===== config.mk =====
export PLATFORM = ihp-sg13g2
export DESIGN_NAME = hazard_unit
export DESIGN_NICKNAME = d
export VERILOG_FILES = /design/src/rtl/hazard_unit.sv
export SDC_FILE = /design/constraint.sdc
export NUM_CORES = 1
export LEC_CHECK = 0
export CAP_MARGIN = 10
export CORE_AREA = 20 20 109 112
export CTS_BUF_LIST = sg13g2_buf_2 sg13g2_buf_4 sg13g2_buf_8
export DETAILED_ROUTE_END_ITERATION = 12
export DIE_AREA = 0 0 129 132
export DONT_BUFFER_PORTS = 1
export PLACE_DENSITY_LB_ADDON = 0.12
export SYNTH_ARGS = -nofsm -noshare
export SYNTH_HDL_FRONTEND = slang
export SYNTH_SLANG_ARGS = --single-unit

===== constraint.sdc =====
create_clock -name clk -period 1.55 [get_ports clk]
set_clock_uncertainty 0.1 [all_clocks]
set_input_delay 0 -clock clk [delete_from_list [all_inputs] [get_ports clk]]
set_output_delay 0 -clock clk [all_outputs]
set_load 0.05 [all_outputs]

===== src/rtl/hazard_unit.sv =====
// Hazard tracker and forwarding-select generator for the five-stage MIPS core.
// Tracks destination/Tnew of the instructions in E, M and W and derives stall and mux selects.
module hazard_unit (
    input  logic       clk,
    input  logic       reset,
    input  logic [4:0] d_rs,
    input  logic [4:0] d_rt,
    input  logic [4:0] d_a3,
    input  logic       d_we,
    input  logic       d_rs_use0,
    input  logic       d_rt_use0,
    input  logic       d_rs_use1,
    input  logic       d_rt_use1,
    input  logic       d_new_e,
    input  logic       d_new_m,
    output logic       stall,
    output logic [1:0] fwd_d_rs,
    output logic [1:0] fwd_d_rt,
    output logic [1:0] fwd_e_rs,
    output logic [1:0] fwd_e_rt,
    output logic [1:0] fwd_m_rt
);

    localparam logic [1:0] FWD_NONE = 2'd0;
    localparam logic [1:0] FWD_E    = 2'd1;
    localparam logic [1:0] FWD_M    = 2'd2;
    localparam logic [1:0] FWD_W    = 2'd3;

    logic [4:0] r_e_a3;
    logic [1:0] r_e_tnew;
    logic [4:0] r_e_rs;
    logic [4:0] r_e_rt;
    logic [4:0] r_m_a3;
    logic [1:0] r_m_tnew;
    logic [4:0] r_m_rt;
    logic [4:0] r_w_a3;

    logic [4:0] w_d_a3;
    logic [1:0] w_d_tnew;
    logic [1:0] w_m_tnew_next;
    logic       w_rs_stall;
    logic       w_rt_stall;

    // A destination of $0 is folded to 0 here so it can never match a consumer later.
    assign w_d_a3        = (d_we && (d_a3 != 5'd0)) ? d_a3 : 5'd0;
    assign w_d_tnew      = d_new_m ? 2'd2 : (d_new_e ? 2'd1 : 2'd0);
    assign w_m_tnew_next = (r_e_tnew == 2'd0) ? 2'd0 : (r_e_tnew - 2'd1);

    function automatic logic operandStall(
        input logic [4:0] addr,
        input logic       use0,
        input logic       use1,
        input logic [4:0] eA3,
        input logic [1:0] eTnew,
        input logic [4:0] mA3,
        input logic [1:0] mTnew
    );
        logic [1:0] tuse;
        logic       hitE;
        logic       hitM;
        tuse = use0 ? 2'd0 : 2'd1;
        hitE = (eA3 == addr) && (eTnew > tuse);
        hitM = (mA3 == addr) && (mTnew > tuse);
        return (use0 || use1) && (addr != 5'd0) && (hitE || hitM);
    endfunction

    // Nearest matching stage decides; a match that is not yet ready blocks older stages.
    function automatic logic [1:0] srcSelect(
        input logic [4:0] addr,
        input logic       eValid,
        input logic [4:0] eA3,
        input logic [1:0] eTnew,
        input logic       mValid,
        input logic [4:0] mA3,
        input logic [1:0] mTnew,
        input logic [4:0] wA3
    );
        logic [1:0] sel;
        sel = FWD_NONE;
        if (addr == 5'd0) begin
            sel = FWD_NONE;
        end else if (eValid && (eA3 == addr)) begin
            sel = (eTnew == 2'd0) ? FWD_E : FWD_NONE;
        end else if (mValid && (mA3 == addr)) begin
            sel = (mTnew == 2'd0) ? FWD_M : FWD_NONE;
        end else if (wA3 == addr) begin
            sel = FWD_W;
        end
        return sel;
    endfunction

    assign w_rs_stall = operandStall(d_rs, d_rs_use0, d_rs_use1,
                                     r_e_a3, r_e_tnew, r_m_a3, r_m_tnew);
    assign w_rt_stall = operandStall(d_rt, d_rt_use0, d_rt_use1,
                                     r_e_a3, r_e_tnew, r_m_a3, r_m_tnew);

    always_comb begin
        stall    = w_rs_stall || w_rt_stall;
        fwd_d_rs = srcSelect(d_rs, 1'b1, r_e_a3, r_e_tnew,
                             1'b1, r_m_a3, r_m_tnew, r_w_a3);
        fwd_d_rt = srcSelect(d_rt, 1'b1, r_e_a3, r_e_tnew,
                             1'b1, r_m_a3, r_m_tnew, r_w_a3);
        fwd_e_rs = srcSelect(r_e_rs, 1'b0, 5'd0, 2'd0,
                             1'b1, r_m_a3, r_m_tnew, r_w_a3);
        fwd_e_rt = srcSelect(r_e_rt, 1'b0, 5'd0, 2'd0,
                             1'b1, r_m_a3, r_m_tnew, r_w_a3);
        fwd_m_rt = srcSelect(r_m_rt, 1'b0, 5'd0, 2'd0,
                             1'b0, 5'd0, 2'd0, r_w_a3);
    end

    // A stall turns the E slot into a bubble while M and W keep draining.
    always_ff @(posedge clk) begin
        if (!reset) begin
            r_e_a3   <= 5'd0;
            r_e_tnew <= 2'd0;
            r_e_rs   <= 5'd0;
            r_e_rt   <= 5'd0;
            r_m_a3   <= 5'd0;
            r_m_tnew <= 2'd0;
            r_m_rt   <= 5'd0;
            r_w_a3   <= 5'd0;
        end else begin
            if (stall) begin
                r_e_a3   <= 5'd0;
                r_e_tnew <= 2'd0;
                r_e_rs   <= 5'd0;
                r_e_rt   <= 5'd0;
            end else begin
                r_e_a3   <= w_d_a3;
                r_e_tnew <= w_d_tnew;
                r_e_rs   <= d_rs;
                r_e_rt   <= d_rt;
            end
            r_m_a3   <= r_e_a3;
            r_m_tnew <= w_m_tnew_next;
            r_m_rt   <= r_e_rt;
            r_w_a3   <= r_m_a3;
        end
    end

endmodule


==> results.toml, run 1 <==
[final_layout]
antenna_cells = 0
area_delta_synth_final_pct = 25.91
final_util = 0.6282
fin_nets = 337
layout-drive-gt1-share = 0.1136

[yosys]
synthTopCellsByArea = "dfrbpq_1, xor2_1, nor3_2"
synth_area_um2 = 3852
yosysSeqAreaShare = 0.4324
yosysMostFrequentCell = "xor2_1"
synth_cell_types = 32
ys_ff_latch = 34
synth_cells = 226
synthTopCellsByCount = "xor2_1, dfrbpq_1, nand2_1, and2_1, nor3_1"
yosysTopAreaCell = "dfrbpq_1"
ys_warn_count = 1
avgSynthCellArea_um2 = 17.04
ys.flop_type = "dfrbpq_1"
yosysTopAreaCellShare = 0.4324

[timing]
post-route-period-util = 0.9623
timing.slew.headroom = 0.8774
finalMaxSlewViolations = 0
drv_fanout = 0
timing.fmax_mhz = 670.4
finalSetupViolCount = 0
rsz0062_at_grt = "yes"
min_period_ns = 1.492
finalHoldViolCount = 0
worst_slew_pin_slew_ns = 0.3073

[cts]
cts_buffers = 9
root_buffer = "buf_4"
h-tree-depth = 3
cts_buffer_depth = 2
cts_tree = "done"
clock_latency_ns = 0.23
cts.sinks = 34
path_clk_slew_ns = 0.04

[worst_setup_path]
end_kind = "primary output"
cp_max_fo = 7
worstPathCellList = "xor2_1, nor3_2, nand2_1, o21ai_1, buf_4, buf_2, or2_2"
cp.required_ns = 1.45
crit_arrival_ns = 1.39
cp_slowest_stage_delay_ns = 0.20
critical_path.slowest_cell = "dfrbpq_1"
start_kind = "flip-flop"
path_class = "reg -> out"

[floorplanning]
fp.dieW_um = 129
std_cell_rows = 23
die_y_um = 132
ioPinCount = 35
core_um2 = 7720
initial_core_util = 0.4989
taps = 0
die-area_um2 = 17030

[detailed_routing]
vias = 1710
avgRoutedWirePerCell_um = 25.83
wl_metal2_um = 4370
dr_wl_metal3_um = 3685
dr.first_iter.drc_count = 97
viasPerCell = 5.394
drt-pass1-iter-count = 4
drc = 0
wirelength_um = 8189
postRouteAntennaNets = 0
dr_wl_metal4_um = 134

[min_path]
hold_path_class = "in -> reg"

[power_and_ir_drop]
ir_worst_vdd_uv = 4028
power_mw = 1.932
p_leak_nw = 207.7
p_per_area_nw_per_um2 = 398.3

[global_route]
antenna_found_initial = 0
grt_pass1_wl_um = 12250
first_global_vias = 1816
gr-total-overflow = 0
grtUsageTotal = 0.06790
grt_max_degree = 23

[place]
dp_hpwl_um = 5362
gp_congestion = 0.5215
io_buffers = 0

[run_status]
status = "finished clean"

[job]
drv_cap = 0
[flip-flops by register name, summed over array words and instances (netlist names)]
register,cells
r_e_a3,5
r_e_rs,5
r_e_rt,5
r_m_a3,5
r_m_rt,5
r_w_a3,5
r_e_tnew,2
r_m_tnew,2
[report_power, final]
part	internal (mW)	switching, mW	total, mW
Clock	0.224	0.221	0.445
Sequential	1.22	0.0261	1.25
Combinational	0.119	0.119	0.238
Total	1.57	0.366	1.93
[placed cells by master, fill, tap and decap left out, drive strengths merged, types with 2 or more instances in the layout]
cell	netlist	routed
xor2	40	40
tiehi	1	34
dfrbpq	34	34
dlygate4sd3	0	33
buf	13	32
nor3	28	28
nand2	17	17
and2	16	16
xnor2	14	14
nor2	14	14
nand3	12	12
a21oi	7	7
nor4	7	7
inv	0	6
nand2b	4	4
nand3b	4	4
and4	2	2
nand4	2	2
and3	2	2
or2	2	2
[path summary, 6_finish.rpt]
kind | from | endpoint | slack (ns) | depth (start not counted)
worst max-delay path | r_e_a3[2]$_SDFF_PP0_ | stall | 0.06 | 7
worst min-delay path | d_rt[1] | r_e_tnew[0]$_SDFF_PP0_ | 0.09 | 5
worst max register to register | r_e_a3[2]$_SDFF_PP0_ | r_e_rt[3]$_SDFF_PP0_ | 0.22 | 7
worst min register to register | r_e_a3[3]$_SDFF_PP0_ | r_m_a3[3]$_SDFF_PN0_ | 0.20 | 1
[cell type report]
cell class                 count  area (um^2)
clock buffer                   9        130.6
clock inverter                 6        32.66
fill                         398         2870
multi-input combinational    178         2038
sequential                    34         1671
tie                           34        246.8
timing repair buffer          56        731.2
[layer usage]
layer / global-route usage / part of all wire
Metal2: 0.1653 / 0.53
Metal3: 0.1114 / 0.45
Metal4: 0 / 0.016
Metal5: 0 / 0
[per-stage QoR]
stage	worst slack (ns)	instance area, um^2	setup TNS (ns)	hold WS [ns]	std cells
floorplan	0.2594	4091	0	-0.01564	259
global placement	0.2117	4064	0	-0.005939	261
detailed placement	0.1941	4064	0	-0.007608	261
CTS	0.005198	4777	0	0.05161	309
global route	-0.04139	4850	-0.04139	0.1058	317
finish	0.05838	4850	0	0.09021	317
[critical path: cells and delay by family (launching register included)]
| kind | cells | cell delay (ns) |
|---|---|---|
| XOR/XNOR | 1 | 0.12 |
| buffers and inverters | 2 | 0.26 |
| AND/OR/NAND/NOR | 3 | 0.43 |
| AO/OA/AOI/OAI | 1 | 0.14 |
| flip-flops | 1 | 0.20 |
[repair_timing]
action / in CTS / in global routing
endpoints found under the setup margin: 2 / 4
pin swaps: 2 / 2
hold buffers: 33 / 0
gates resized for setup: 4 / 6
hold endpoints to repair: 34 / 0
setup buffers: 0 / 5
[logic make-up (layout without fill, tap and decap cells)]
group,after synthesis,after routing,synth area share
multiplexers,1,1,0.004710
buffers and inverters,13,71,0.03674
other,1,34,0.001884
XOR/XNOR,54,54,0.2035
AO/OA/AOI/OAI,10,10,0.02543
flip-flops,34,34,0.4324
AND/OR/NAND/NOR,113,113,0.2953
Power figures use the tool's default switching activity.
==> run 2: changes to the inputs <==
--- a/config.mk
+++ b/config.mk
@@ -5,6 +5,7 @@
 export SDC_FILE = /design/constraint.sdc
 export NUM_CORES = 1
 export LEC_CHECK = 0
+export ABC_AREA = 1
 export CAP_MARGIN = 10
 export CORE_AREA = 20 20 109 112
 export CTS_BUF_LIST = sg13g2_buf_2 sg13g2_buf_4 sg13g2_buf_8
==> results.toml, run 2 <==
[power_and_ir_drop]
power_mw = 1.942
seq_power_share = 0.642
ir_worst_vdd_uv = 5962
power_frac_clock = 0.232
comb_power_share = 0.125
p_leak_nw = 212.7
switching_share = 0.1977
p_sw_mw = 0.3839
p_per_area_nw_per_um2 = 420.3
internal-power_mw = 1.558

[floorplanning]
die_y_um = 132
core_um2 = 7720
initial_core_util = 0.4959
die-area_um2 = 17030
std_cell_rows = 23
taps = 0
fp.dieW_um = 129
ioPinCount = 35

[cts]
root_buffer = "buf_4"
h-tree-depth = 3
cts_buffers = 9
post-cts-setup-buffers = 0
cts.sinks = 34
clock_latency_ns = 0.23
path_clk_slew_ns = 0.04
cts_buffer_depth = 2
cts_tree = "done"

[worst_setup_path]
start_kind = "flip-flop"
crit_arrival_ns = 1.45
cp_max_fo = 7
path_class = "reg -> reg"
end_kind = "flip-flop"
cp.required_ns = 1.56

[global_route]
antenna_found_initial = 0
grt_pass1_wl_um = 12010
grt_max_degree = 18
grtUsageTotal = 0.06575
first_global_vias = 1781
gr-total-overflow = 0

[yosys]
ys_warn_count = 1
yosysSeqAreaShare = 0.4351
yosysTopAreaCellShare = 0.4351
yosysTopAreaCell = "dfrbpq_1"
synthTopCellsByCount = "inv_1, nand2_1, dfrbpq_1, xnor2_1, xor2_1"
synth_area_um2 = 3828
yosysMostFrequentCell = "inv_1"
avgSynthCellArea_um2 = 14.56
synth_cell_types = 26
synth_cells = 263
ys_ff_latch = 34
synthTopCellsByArea = "dfrbpq_1, xnor2_1, inv_1"
ys.flop_type = "dfrbpq_1"

[final_layout]
antenna_cells = 0
final_common_cell = "inv_1"
finalNonFillerCells = 341
fin_nets = 361
area_delta_synth_final_pct = 20.66
layout_common_cells = "inv_1, nand2_1, tiehi"
layout-drive-gt1-share = 0.1085

[timing]
finalSetupViolCount = 0
timing.slew.headroom = 0.8803
finalHoldViolCount = 0
finalSetupTns_ns = 0
rsz0062_at_grt = "no"
timing.fmax_mhz = 696.4
worst_slew_pin_slew_ns = 0.3001
drv_fanout = 0
min_period_ns = 1.436
finalMaxSlewViolations = 0
post-route-period-util = 0.9265
holdWs_ns = 0.009951

[detailed_routing]
wirelength_um = 7790
avgRoutedWirePerCell_um = 22.84
dr.first_iter.drc_count = 79
postRouteAntennaNets = 0
drc = 0
vias = 1790
drt-pass1-iter-count = 4
viasPerCell = 5.249

[place]
io_buffers = 0
dp_hpwl_um = 5762
place_inst = 304
gp_congestion = 0.5042

[min_path]
hold_path_class = "in -> reg"

[run_status]
status = "finished clean"

[job]
drv_cap = 0
[run 2: cell families after synthesis]
group / after synthesis / synth area share
xor gates and xnor gates: 38 / 0.1441
AOI/OAI and AO/OA: 23 / 0.06626
other: 1 / 0.001896
DFF: 34 / 0.4351
buffers and inverters: 56 / 0.09717
and+or+nand+nor: 111 / 0.2555
[run 2: area by class of cell]
cell class                 count  area [um^2]
clock buffer                   9        130.6
timing repair buffer          37        484.4
clock inverter                 6        32.66
sequential                    34         1671
tie                           34        246.8
inverter                      49        270.3
multi-input combinational    172         1784
fill                         443         3101
[run 2: worst paths after layout]
| kind | from | to | slack (ns) | cells past startpoint |
|---|---|---|---|---|
| max | r_m_a3[0]$_SDFF_PN0_ | r_e_rs[0]$_SDFF_PP0_ | 0.11 | 12 |
| min | d_rs_use1 | r_e_tnew[1]$_SDFF_PP0_ | 0.01 | 6 |
| max reg2reg | r_m_a3[0]$_SDFF_PN0_ | r_e_rs[0]$_SDFF_PP0_ | 0.11 | 12 |
| min reg2reg | r_e_tnew[0]$_SDFF_PP0_ | r_m_tnew[0]$_SDFF_PP0_ | 0.18 | 1 |
[run 2: timing repair]
item | 4_1_cts | 5_1_grt
endpoints found under the hold margin | 34 | 0
gates resized for setup | 1 | 9
endpoints found under the setup margin | 1 | 18
hold buffers | 20 | 0
[run 2: critical path: stages, from the launching register on]
cell and delay (ns):
dfrbpq_1 0.26, xnor2_1 0.12, nand2_1 0.07, nor2b_2 0.07, nand3_1 0.10, nand2_1 0.07, nand2_2 0.05, nand2_2 0.04
nand2_2 0.05, nand3_1 0.04, buf_2 0.12, buf_1 0.17, nor2_2 0.05
[run 2: metal layers]
| layer | up-vias | wire length (um) | GRT usage |
|---|---|---|---|
| Metal1 | 977 | - | - |
| Metal2 | 779 | 4433 | 0.1720 |
| Metal3 | 34 | 3180 | 0.09828 |
| Metal4 | 0 | 176 | 0 |
| Metal5 | - | 0 | 0 |
[run 2: power groups by stage]
stage | clock (mW) | sequential [mW] | combinational, mW
CTS | 0.464 | 1.25 | 0.239
global placement | 0 | 1.26 | 0.198
global route | 0.508 | 1.25 | 0.265
detailed placement | 0 | 1.26 | 0.201
floorplan | 0 | 1.25 | 0.173
finish | 0.451 | 1.25 | 0.244
[run 2: through the flow]
stage	util	worst slack, ns	area [um^2]
6_report	0.5984	0.1140	4619
4_1_cts	0.5939	0.006335	4585
3_5_place_dp	0.5302	0.1241	4093
3_3_place_gp	0.5302	0.1187	4093
2_1_floorplan	-	0.1480	4068
5_1_grt	0.5984	0.0005851	4619
